$ cat src/rtl/fifo_param_if.sv
// Handshake and status bundle between a FIFO client and fifo_param.
// The client (master) drives requests and write data; the FIFO (slave)
// returns head data, occupancy and flags.
interface fifo_param_if #(
   parameter int DATA_W = 8,
   parameter int ADDR_W = 4
) ();
   logic              flush;
   logic              push;
   logic [DATA_W-1:0] w_data;
   logic              pop;
   logic              clr_err;
   logic [DATA_W-1:0] r_data;
   logic              full;
   logic              empty;
   logic              almost_full;
   logic              almost_empty;
   logic [ADDR_W:0]   count;
   logic              overflow;
   logic              underflow;

   modport master (
      output flush, push, w_data, pop, clr_err,
      input  r_data, full, empty, almost_full, almost_empty, count,
             overflow, underflow
   );

   modport slave (
      input  flush, push, w_data, pop, clr_err,
      output r_data, full, empty, almost_full, almost_empty, count,
             overflow, underflow
   );
endinterface

$ cat src/rtl/fifo_param.sv
// Parametrised synchronous show-ahead FIFO with occupancy count,
// programmable almost-full/almost-empty thresholds, sticky overflow and
// underflow flags and a synchronous flush. A push while full is accepted
// when a pop happens in the same cycle (pass-through at full).
module fifo_param #(
   parameter int DATA_W   = 8,
   parameter int ADDR_W   = 4,
   parameter int AF_LEVEL = 12,
   parameter int AE_LEVEL = 4
) (
   input logic         clk,
   input logic         rst,   // asynchronous, active-low
   fifo_param_if.slave bus
);
   localparam int              DEPTH   = 2 ** ADDR_W;
   localparam logic [ADDR_W:0] DEPTH_C = (ADDR_W + 1)'(DEPTH);
   localparam logic [ADDR_W:0] AF_C    = (ADDR_W + 1)'(AF_LEVEL);
   localparam logic [ADDR_W:0] AE_C    = (ADDR_W + 1)'(AE_LEVEL);

   // Storage: written synchronously, read combinationally from r_ptr.
   logic [DATA_W-1:0] mem [DEPTH];

   logic [ADDR_W-1:0] w_ptr_q, w_ptr_d;
   logic [ADDR_W-1:0] r_ptr_q, r_ptr_d;
   logic [ADDR_W:0]   count_q, count_d;
   logic              overflow_q, overflow_d;
   logic              underflow_q, underflow_d;

   logic full, empty;
   logic wr_en, rd_en;
   logic ovf_set, udf_set;

   // Status flags decoded from the registered occupancy.
   always_comb begin
      full  = (count_q == DEPTH_C);
      empty = (count_q == '0);
   end

   // Accepted operations, error set conditions and next-state values.
   // Flush overrides push/pop for the cycle but leaves the error flags alone.
   always_comb begin
      wr_en   = bus.push & (~full | bus.pop) & ~bus.flush;
      rd_en   = bus.pop & ~empty & ~bus.flush;
      ovf_set = bus.push & full & ~bus.pop & ~bus.flush;
      udf_set = bus.pop & empty & ~bus.flush;

      w_ptr_d = w_ptr_q;
      r_ptr_d = r_ptr_q;
      count_d = count_q;

      if (bus.flush) begin
         w_ptr_d = '0;
         r_ptr_d = '0;
         count_d = '0;
      end else begin
         if (wr_en) w_ptr_d = w_ptr_q + ADDR_W'(1);
         if (rd_en) r_ptr_d = r_ptr_q + ADDR_W'(1);
         if (wr_en && !rd_en)      count_d = count_q + (ADDR_W + 1)'(1);
         else if (rd_en && !wr_en) count_d = count_q - (ADDR_W + 1)'(1);
      end

      // A new error event in the same cycle as clr_err keeps the flag set.
      overflow_d  = ovf_set | (overflow_q  & ~bus.clr_err);
      underflow_d = udf_set | (underflow_q & ~bus.clr_err);
   end

   // Pointer, count and error-flag registers with asynchronous reset.
   always_ff @(posedge clk or negedge rst) begin
      if (!rst) begin
         w_ptr_q     <= '0;
         r_ptr_q     <= '0;
         count_q     <= '0;
         overflow_q  <= 1'b0;
         underflow_q <= 1'b0;
      end else begin
         w_ptr_q     <= w_ptr_d;
         r_ptr_q     <= r_ptr_d;
         count_q     <= count_d;
         overflow_q  <= overflow_d;
         underflow_q <= underflow_d;
      end
   end

   // Storage write port; contents are deliberately not reset.
   always_ff @(posedge clk) begin
      if (wr_en) mem[w_ptr_q] <= bus.w_data;
   end

   assign bus.r_data       = empty ? '0 : mem[r_ptr_q];
   assign bus.full         = full;
   assign bus.empty        = empty;
   assign bus.almost_full  = (count_q >= AF_C);
   assign bus.almost_empty = (count_q <= AE_C);
   assign bus.count        = count_q;
   assign bus.overflow     = overflow_q;
   assign bus.underflow    = underflow_q;
endmodule

$ cat src/flat_wrapper.sv
// flat-port wrapper written by rule: the top's interface ports become plain ports
module fifo_param_flat 
#(
   parameter int DATA_W   = 8,
   parameter int ADDR_W   = 4,
   parameter int AF_LEVEL = 12,
   parameter int AE_LEVEL = 4
)
  (clk, rst, bus_flush, bus_push, bus_w_data, bus_pop, bus_clr_err, bus_r_data, bus_full, bus_empty, bus_almost_full, bus_almost_empty, bus_count, bus_overflow, bus_underflow);
  fifo_param_if #(.DATA_W(DATA_W), .ADDR_W(ADDR_W)) bus_i ();
  input logic clk;
  input logic rst;
  input wire logic [$bits(bus_i.flush)-1:0] bus_flush;
  input wire logic [$bits(bus_i.push)-1:0] bus_push;
  input wire logic [$bits(bus_i.w_data)-1:0] bus_w_data;
  input wire logic [$bits(bus_i.pop)-1:0] bus_pop;
  input wire logic [$bits(bus_i.clr_err)-1:0] bus_clr_err;
  output wire logic [$bits(bus_i.r_data)-1:0] bus_r_data;
  output wire logic [$bits(bus_i.full)-1:0] bus_full;
  output wire logic [$bits(bus_i.empty)-1:0] bus_empty;
  output wire logic [$bits(bus_i.almost_full)-1:0] bus_almost_full;
  output wire logic [$bits(bus_i.almost_empty)-1:0] bus_almost_empty;
  output wire logic [$bits(bus_i.count)-1:0] bus_count;
  output wire logic [$bits(bus_i.overflow)-1:0] bus_overflow;
  output wire logic [$bits(bus_i.underflow)-1:0] bus_underflow;
  assign bus_i.flush = bus_flush;
  assign bus_i.push = bus_push;
  assign bus_i.w_data = bus_w_data;
  assign bus_i.pop = bus_pop;
  assign bus_i.clr_err = bus_clr_err;
  assign bus_r_data = bus_i.r_data;
  assign bus_full = bus_i.full;
  assign bus_empty = bus_i.empty;
  assign bus_almost_full = bus_i.almost_full;
  assign bus_almost_empty = bus_i.almost_empty;
  assign bus_count = bus_i.count;
  assign bus_overflow = bus_i.overflow;
  assign bus_underflow = bus_i.underflow;
  fifo_param #(.DATA_W(DATA_W), .ADDR_W(ADDR_W), .AF_LEVEL(AF_LEVEL), .AE_LEVEL(AE_LEVEL)) u_core (.clk(clk), .rst(rst), .bus(bus_i));
endmodule
$ cat config.mk
export PLATFORM = asap7
export DESIGN_NAME = fifo_param_flat
export DESIGN_NICKNAME = d
export VERILOG_FILES = /design/src/rtl/fifo_param_if.sv /design/src/rtl/fifo_param.sv /design/src/flat_wrapper.sv
export SDC_FILE = /design/constraint.sdc
export NUM_CORES = 1
export LEC_CHECK = 0
export ABC_AREA = 1
export BUFFER_PORTS_ARGS = -buffer_cell BUFx3_ASAP7_75t_R
export CORE_UTILIZATION = 48
export CORNER = WC
export CTS_BUF_LIST = BUFx4_ASAP7_75t_R BUFx8_ASAP7_75t_R
export CTS_CLUSTER_SIZE = 25
export DETAILED_ROUTE_END_ITERATION = 10
export PLACE_DENSITY = 0.74
export SLEW_MARGIN = 10
export SYNTH_ARGS = -nofsm -noshare
export SYNTH_HDL_FRONTEND = slang
export SYNTH_SLANG_ARGS = --single-unit
$ cat constraint.sdc
# times in ps, capacitances in fF
create_clock -name clk -period 580 [get_ports clk]
set_input_delay 116 -clock clk [delete_from_list [all_inputs] [get_ports clk]]
set_output_delay 116 -clock clk [all_outputs]
set_load 5 [all_outputs]
# Yosys cells after proc, flatten, opt, wreduce, memory -nomap -nowiden
# Memories as Yosys holds them, arrays and structs flattened.
# Index checks and enable logic that the tools add are counted.
word_totals:
  register_bits: 15
  latchBits: 0
  mem_bits_rw: 128
  mem_bits_ro: 0
  in_bits: 14
  elab_cells: 50
  n_memories: 1
op_classes:
  n_addsub: 4
  n_mul: 0
  div_mod_pow: 0
  magnitude_cmp: 2
  eq_ne: 1
  shift: 0
  n_mux: 10
  n_bitwise: 19
  n_reduce_logical: 8
mem_list:
  columns: ["memory", "words", "width", "rd", "rd_clocked_by_memory_dff", "wr", "line_no", "source"]
  rows:
  - ["u_core.mem", 16, 8, 1, 0, 1, "fifo_param.sv:21", "logic [DATA_W-1:0] mem [DEPTH];"]
op_table:
  columns: ["op", "count"]
  rows:
  - ["$mux W4", 4]
  - ["$mux W5", 3]
  - ["$and A1 B1 Y1", 11]
  - ["$add A4 B1 Y4 const B", 2]
  - ["$mux W8", 1]
  - ["$add A5 B1 Y5 const B", 1]
  - ["$eq A5 B5 Y1 const B", 1]
  - ["$ge A5 B4 Y1 const B", 1]
  - ["$le A5 B3 Y1 const B", 1]
  - ["$logic_not A5 Y1", 1]
  - ["$not A1 Y1", 5]
  - ["$sub A5 B1 Y5 const B", 1]
  - ["$reduce_bool A2 Y1", 2]
  - ["$or A1 B1 Y1", 3]
  - ["$reduce_bool A3 Y1", 1]
  - ["$logic_and A1 B1 Y1", 2]
  - ["$logic_not A1 Y1", 2]
  - ["$mux W1", 2]

# Longest topological paths before layout
# Gate-level depths: netlist of the first run.
logic_depth:
  word_depth: 10
  ltp_mapped: 12
  depth_no_buf: 11

# Worst setup path before layout of the first run
# No wires, ideal clock.
synth_path:
  kind: "register -> register"
  start: "reg u_core.count_q[3], in the netlist u_core.bus.count[3]"
  end: "reg u_core.count_q[3], in the netlist u_core.bus.count[3]"
  setup_ps: 41.1
  arrival_time_ps: 527.4
  required_time_ps: 538.9
  setup_slack_ps: 11.5
  stages_incl_launch_ff: 12
  path_buffers: 1
  synth_period_minus_slack_ps: 568.5
  path_cell_list: "DFFASRHQNx1 NAND2x2 NOR3x2 AOI21x1 BUFx4f AOI21x1 AOI21x1 INVx1 FAx1 XNOR2x2 XOR2x2 OAI22x1"
synth_between:
  elab_chain_cells: 8
  elab_cells_between_ends: 19
  classes_between: "2 x add/sub; 1 x eq/ne; 3 x mux; 7 x bitwise; 6 x reduce/logical"
synth_lines:
  columns: ["item", "line_no", "source"]
  rows:
  - ["from (decl)", "fifo_param.sv:25", "logic [ADDR_W:0] count_q, count_d;"]
  - ["from (signal assigned)", "fifo_param.sv:78", "count_q <= count_d;"]
  - ["$eq A5 B5 Y1 *", "fifo_param.sv:35", "full = (count_q == DEPTH_C);"]
  - ["via bus_full", "flat_wrapper.sv:19", "output wire logic [$bits(bus_i.full)-1:0] bus_full;"]
  - ["$not A1 Y1 *", "fifo_param.sv:42", "wr_en = bus.push & (~full | bus.pop) & ~bus.flush;"]
  - ["$or A1 B1 Y1 *", "fifo_param.sv:42", null]
  - ["$and A1 B1 Y1 * (2 in a row)", "fifo_param.sv:42", null]
  - ["$logic_and A1 B1 Y1 or $logic_not A1 Y1 (tied branches)", "fifo_param.sv:58, fifo_param.sv:59", null]
  - ["$mux W5 or $logic_and A1 B1 Y1 (tied branches)", "fifo_param.sv:58, fifo_param.sv:59", null]
  - ["$mux W5 or $reduce_bool A3 Y1 (tied branches)", null, null]
# Mark *: on every way through the listed nets, which the timed path passes. The rest lies on a longest branch. The select of a mux whose other input is x is not followed.
# A chain may end at the register's enable or synchronous reset.

# Final worst setup path of the first run
layout_path:
  start: "reg u_core.r_ptr_q[0]"
  end: "out bus_r_data[2]"
layout_between:
  elab_chain_cells: 2
layout_lines:
  columns: ["item", "line_no", "source"]
  rows:
  - ["from (decl)", "fifo_param.sv:24", "logic [ADDR_W-1:0] r_ptr_q, r_ptr_d;"]
  - ["from (signal assigned)", "fifo_param.sv:77", "r_ptr_q <= r_ptr_d;"]
  - ["$mem_v2 Z16 W8", null, null]
  - ["$mux W8", "fifo_param.sv:89", "assign bus.r_data = empty ? '0 : mem[r_ptr_q];"]
  - ["to (decl)", "flat_wrapper.sv:18", "output wire logic [$bits(bus_i.r_data)-1:0] bus_r_data;"]
# No other way between the ends.

==> impl_metrics.ini, run 1 <==
[worst_hold_path]
worstHoldPathType = in -> async

[route]
dr_wl_m4_um = 200
wl_per_cell_um = 2.01
m3_length_um = 902
routed_wl_mm = 1.96
drtPass1Iterations = 4
dr_total_vias = 6833
ant_nets = 0
vias_per_cell = 7.03
first_iter_violations = 147
drc = 0
wl_m2_um = 802

[logic_synthesis]
synth-seq-cells = 143
yosysWarnings = 1
synth_area_per_cell_sq_um = 0.130
synthCells = 797
syn_area_sq_um = 104
ys_types = 37
seq_area_frac_synth_pct = 41.5

[cts]
clock_path_buffers = 2
cts_root_buffer = BUFx4
cts_tree = done
insertion_delay_ps = 115
clk_transition_reported_paths_ps = 26
cts.sinks = 143
numCtsBuffers = 17
htreeDepth = 4

[critical_path]
crit_top_cell = BUFx3
crit_type = reg -> out
cp_cell_sequence = BUFx3, NOR2x2, BUFx12f, BUFx6f, NAND2x1, OA211x2, AO221x1, AOI21x1, BUFx3
cp_slowest_stage_delay_ps = 96
startpoint = u_core.r_ptr_q[0]$_DFFE_PN0P_
path_buf_inv = 4
cp-start-kind = register
worstPathRequired_ps = 464
r2r_start = u_core.bus.count[2]$_DFFE_PN0P_
critPathTopFamily = buffers and inverters
slowest_stage = DFFASRHQNx1
crit_path_end_kind = output pin
cp.arrival_ps = 521
worstPathMaxFanout = 6

[floorplan]
io_pins = 33
start_util_pct = 48.6
die-area_sq_um = 279
die_w_um = 16.7
rows = 54
core_sq_um = 213
die_h_um = 16.7

[placement]
place_inst = 922
place_congestion = 0.558
place.port_buffers = 32
placed_cell_area_sq_um = 106
dp_hpwl_mm = 1.35

[layout]
multiInputGateArea_sq_um = 49.1
finalNonFillerCells = 972
fillCellCount = 1080
area_growth_pct = 9.46
layout-drive-gt1-share_pct = 23.1
num_antenna_cells = 0
fin_nets = 867
ff_latch_area_sq_um = 43.0
design_area_sq_um = 114

[sta]
setup_tns_ps = -424
rsz0062_at_grt = true
finalMaxSlewViolations = 0
period_share_pct = 110
setup_violations = 8
hold_viol_final = 0
fmax_mhz = 1570
worstMarginPinSlew_ps = 223
finalClockSkew_ps = 7.29
relSlewSlack_pct = 30.4
fin_ws_ps = -57.2
final.min_clock_period_ps = 637

[status]
failed_checks = negative setup slack
status = complete, but fails checks

[power_and_ir_drop]
ir_drop_uv = 2180
p_per_area_nw_per_um2 = 7140
p_leak_nw = 1420

[global_routing]
grt_pass1_wl_mm = 3.09
grt_pass1_vias = 6012
grt_overflow = 0
grt_max_degree = 26
grtUsageTotal_pct = 8.63

[job]
max_cap_violations = 0
-- cell usage after synthesis (all sizes together) --
master / number / area [sq um]
OA211: 7 / 0.816
TIEHI: 1 / 0.0437
AND4: 1 / 0.102
AOI21: 12 / 1.40
OR3: 10 / 0.875
FA: 1 / 0.204
INV: 118 / 5.19
AOI221: 23 / 4.69
OAI21: 29 / 3.38
AO32: 3 / 0.350
OR4: 3 / 0.306
DFFASRHQN: 15 / 5.69
AO221: 17 / 2.48
BUF: 62 / 6.71
NOR3: 1 / 0.292
DFFHQN: 128 / 37.3
AO22: 1 / 0.131
NAND2: 89 / 7.96
OR2: 1 / 0.0875
XOR2: 5 / 0.802
NAND3: 2 / 0.321
AOI211: 1 / 0.175
AO21: 124 / 10.8
AND3: 2 / 0.175
OA21: 47 / 4.80
AND2: 13 / 1.20
OAI22: 3 / 0.437
XNOR2: 1 / 0.160
NOR2: 77 / 6.79
-- where the power goes --
group | internal (mW) | switching [mW] | total [mW]
clock network | 0.0951 | 0.0902 | 0.185
logic | 0.149 | 0.173 | 0.323
registers | 0.280 | 0.0220 | 0.302
-- state kept, by name, indices dropped and copies added, names as in the netlist --
| name | flops |
|---|---|
| u_core.mem | 128 |
| u_core.bus.count | 5 |
| u_core.r_ptr_q | 4 |
| u_core.w_ptr_q | 4 |
| u_core.bus.overflow | 1 |
| u_core.bus.underflow | 1 |
-- layout make-up --
type,instances,share of cell area [%]
tap,108,2.77
inverter,118,4.60
multi-input combinational,473,43.2
timing repair buffer,84,6.92
clock inverter,11,1.08
sequential,143,37.9
tie,15,0.578
clock buffer,20,2.95
-- placed cells by master (no fill, tap or decap), types with 2 or more instances in the layout --
master / Yosys / routed
DFFHQNx1: 128 / 128
AO21x1: 124 / 124
INVx1: 116 / 114
NAND2x1: 86 / 86
NOR2x1: 76 / 74
BUFx3: 8 / 49
OA21x2: 47 / 47
OAI21x1: 29 / 29
AOI221x1: 23 / 23
BUFx2: 30 / 22
BUFx8: 0 / 18
AO221x1: 17 / 17
DFFASRHQNx1: 15 / 15
TIEHIx1: 1 / 15
AOI21x1: 12 / 12
OR3x1: 10 / 10
AND2x2: 12 / 9
OA211x2: 7 / 7
BUFx6f: 20 / 6
XOR2x2: 5 / 5
INVx5: 0 / 5
INVx2: 2 / 4
AND2x4: 1 / 4
BUFx4f: 1 / 4
NAND2x2: 3 / 3
NOR2x2: 1 / 3
AO32x1: 3 / 3
OR4x1: 3 / 3
OAI22x1: 3 / 3
BUFx4: 0 / 3
INVx3: 0 / 3
NAND3x1: 2 / 2
AND3x1: 2 / 2
INVx4: 0 / 2
BUFx12f: 3 / 2
-- through the flow --
step                      setup slack [ps]  util (%)  hold slack, ps  total power [mW]
after floorplan                       11.5         -            87.8             0.556
after global placement                21.4      49.8            96.0             0.616
after detailed placement              13.6      49.8            95.8             0.617
after CTS                            -56.2      52.9            18.7             0.811
after global routing                 -77.6      53.2            13.7             0.836
final                                -57.2      53.2            22.1             0.811
-- cells by family (layout without fill, tap and decap cells) --
group           count (synthesis)  after routing  synth area share (%)
other cells                     1             15                0.0422
xor+xnor                        6              6                 0.928
compound gates                267            267                  28.4
buf+inv                       180            233                  11.5
simple gates                  199            199                  17.5
fa+ha+maj                       1              1                 0.197
flops                         143            143                  41.5
-- worst reg2reg max path, stage delays in order, from the launching register on --
cell and delay (ps):
DFFASRHQNx1 117, NAND2x2 45, NOR3x2 33, AOI21x1 51, BUFx2 47, AOI21x1 16, AOI21x1 30, INVx1 24
FAx1 36, XNOR2x2 65, XOR2x2 42, OAI22x1 21
-- metal layers --
metal / up-vias / GRT usage (%) / part of all wire, %
M7: - / 0 / 0
M6: 0 / 0 / 0
M5: 0 / 2.43 / 2.5
M4: 49 / 2.07 / 10
M3: 362 / 16.2 / 46
M2: 3722 / 21.6 / 41
M1: 2700 / - / -
-- path summary, 6_finish.rpt --
kind | to | slack (ps) | depth (start not counted)
setup / recovery | bus_r_data[2] | -57 | 9
hold reg to reg | u_core.mem[13][0]$_DFFE_PP_ | 97 | 2
max in group asynchronous | u_core.bus.count[3]$_DFFE_PN0P_ | 526 | 2
setup reg to reg | u_core.bus.count[3]$_DFFE_PN0P_ | 17 | 11
min in group clk | u_core.bus.underflow$_DFF_PN0_ | 34 | 3
hold / removal | u_core.bus.count[4]$_DFFE_PN0P_ | 22 | 2
-- what timing repair did --
action | CTS | global route
cloned | 1 | 0
hold endpoints to repair | 15 | 0
hold buffers | 1 | 0
pin swaps | 11 | 5
resized for setup | 23 | 8
setup endpoints to repair | 8 | 48
setup buffers | 13 | 4
(Power assumes the default switching activity.)
==> run 2: changes to the inputs <==
CTS_CLUSTER_SIZE = unset   (was 25)
PLACE_DENSITY = 0.76   (was 0.74)
clock period = 520 ps   (was 580 ps; I/O delays follow)
==> run 2 against run 1 <==
  * The run still ends with negative setup slack unresolved
  * Total power rose by 13%
  * Die area unchanged
  * Critical path depth down 1
  * Count of clock-buffer cells in the layout up 2
  * Sequential share of layout area down 0.47 points
  * First-iteration DRC count up 4.8%
  * Non-clock buffer count grew 9
  * Register-to-register slack lost 30 ps
  * Clock skew down 0.18 ps
  * Largest power group unchanged
  * Highest routed layer unchanged
==> impl_metrics.ini, run 2 (synthesized netlist as in run 1, its figures left out) <==
[route]
dr_wl_m4_um = 197
drtPass1Iterations = 4
dr_total_vias = 6961
first_iter_violations = 154
ant_nets = 0
vias_per_cell = 7.10
routed_wl_mm = 2.06
m3_length_um = 980
drc = 0
wl_m2_um = 826
wl_per_cell_um = 2.10

[critical_path]
crit_type = reg -> out
worstPathRequired_ps = 416
crit_path_end_kind = output pin
cp-start-kind = register
worstPathMaxFanout = 6
cp.arrival_ps = 514

[cts]
clock_path_buffers = 2
cts_root_buffer = BUFx4
cts.sinks = 143
numCtsBuffers = 17
cts_tree = done
htreeDepth = 4
insertion_delay_ps = 115
clk_transition_reported_paths_ps = 24

[global_routing]
grtUsageTotal_pct = 8.92
grt_overflow = 0
grt_pass1_vias = 6077
grt_max_degree = 39
grt_pass1_wl_mm = 3.17

[layout]
layout-drive-gt1-share_pct = 24.6
num_antenna_cells = 0
design_area_sq_um = 115
max_flop_register = u_core.mem
fin_nets = 876
final_cell_mix = DFFHQNx1, AO21x1, INVx1, NAND2x1, NOR2x1
layout_commonest_cell = DFFHQNx1
finalNonFillerCells = 981
area_growth_pct = 10.8
largest_register_ff_count = 128

[sta]
rsz0062_at_grt = true
fin_hold_ws_ps = 10.7
worstMarginPinSlew_ps = 173
finalClockSkew_ps = 7.11
setup_tns_ps = -849
final.min_clock_period_ps = 618
fin_ws_ps = -97.7
setup_violations = 32
fmax_mhz = 1620
hold_viol_final = 0
period_share_pct = 119
finalMaxSlewViolations = 0
relSlewSlack_pct = 46.0

[power_and_ir_drop]
seqPwrFrac_pct = 36.7
p_leak_nw = 1440
sw_frac_of_total_pct = 34.6
clock_power_share_pct = 22.4
ir_drop_uv = 2800
power_switching_mw = 0.318
pwr-share-comb_pct = 40.9
p_per_area_nw_per_um2 = 8000
p_int_mw = 0.601

[placement]
place.port_buffers = 32
dp_hpwl_mm = 1.40
place_congestion = 0.557
place_inst = 932
placed_cell_area_sq_um = 107

[job]
max_cap_violations = 0

[status]
failed_checks = negative setup slack
status = complete, but fails checks

[floorplan]
die-area_sq_um = 279
core_sq_um = 213
die_h_um = 16.7
start_util_pct = 48.6
rows = 54
die_w_um = 16.7
io_pins = 33

[worst_hold_path]
worstHoldPathType = in -> async
[run 2: cell count changes in the layout (fill, tap and decap cells not counted), sizes merged]
cell     delta
BUF        +11
CKINVDC     -1
INV         -1
[run 2: cell type report]
class,instances,area (sq um)
Fill cell,1048,98.4
Timing Repair Buffer,93,9.23
Inverter,118,5.25
Clock buffer,22,3.63
Multi-Input combinational cell,473,49.3
Tap cell,108,3.15
Tie cell,15,0.656
Clock inverter,9,0.729
Sequential cell,143,43.0
[run 2: path summary, 6_finish.rpt]
kind,slack (ps),startpoint,depth (start not counted),endpoint
worst max-delay path,-98,u_core.r_ptr_q[0]$_DFFE_PN0P_,8,bus_r_data[4]
worst min-delay path,11,rst,2,u_core.bus.overflow$_DFF_PN0_
worst max register to register,-12,u_core.bus.count[0]$_DFFE_PN0P_,12,u_core.mem[9][2]$_DFFE_PP_
worst min register to register,98,u_core.mem[2][0]$_DFFE_PP_,2,u_core.mem[2][0]$_DFFE_PP_
max in group asynchronous,475,rst,2,u_core.r_ptr_q[1]$_DFFE_PN0P_
min in group clk,23,bus_clr_err,3,u_core.bus.underflow$_DFF_PN0_
[run 2: what timing repair did]
| item | 4_1_cts | 5_1_grt |
|---|---|---|
| endpoints found under the setup margin | 9 | 119 |
| pin swaps | 12 | 10 |
| setup buffers | 8 | 5 |
| hold buffers | 1 | 0 |
| hold endpoints to repair | 15 | 0 |
| cloned | 2 | 2 |
| gates resized for setup | 20 | 39 |
[run 2: critical path, stage by stage (launching register included)]
cell and delay, ps:
DFFASRHQNx1 102, BUFx3 43, NOR2x2 26, BUFx6f 38, NAND2x1 14, OA211x2 52, AO221x1 53, AOI21x1 26
BUFx3 43
[run 2: per-stage QoR]
stage | util, % | power, mW | setup slack (ps)
after detailed placement | 50.4 | 0.695 | 5.14
after global placement | 50.4 | 0.695 | 7.64
after CTS | 53.1 | 0.909 | -97.3
after global routing | 53.9 | 0.945 | -113
after floorplan | - | 0.620 | -37.0
final | 53.9 | 0.920 | -97.7
[run 2: power by group through the flow]
stage	logic, mW	clock network, mW	registers [mW]
finish	0.376	0.206	0.338
detailed placement	0.349	0	0.346
CTS	0.364	0.207	0.337
global placement	0.348	0	0.346
global route	0.390	0.215	0.340
floorplan	0.276	0	0.343
[run 2: routing by layer]
| layer | track usage, % | vias to the layer above | share of wire [%] |
|---|---|---|---|
| M7 | 0 | - | 0 |
| M6 | 0 | 0 | 0 |
| M5 | 2.63 | 0 | 2.7 |
| M4 | 1.76 | 57 | 9.6 |
| M3 | 16.9 | 400 | 48 |
| M2 | 22.4 | 3786 | 40 |
| M1 | - | 2718 | - |
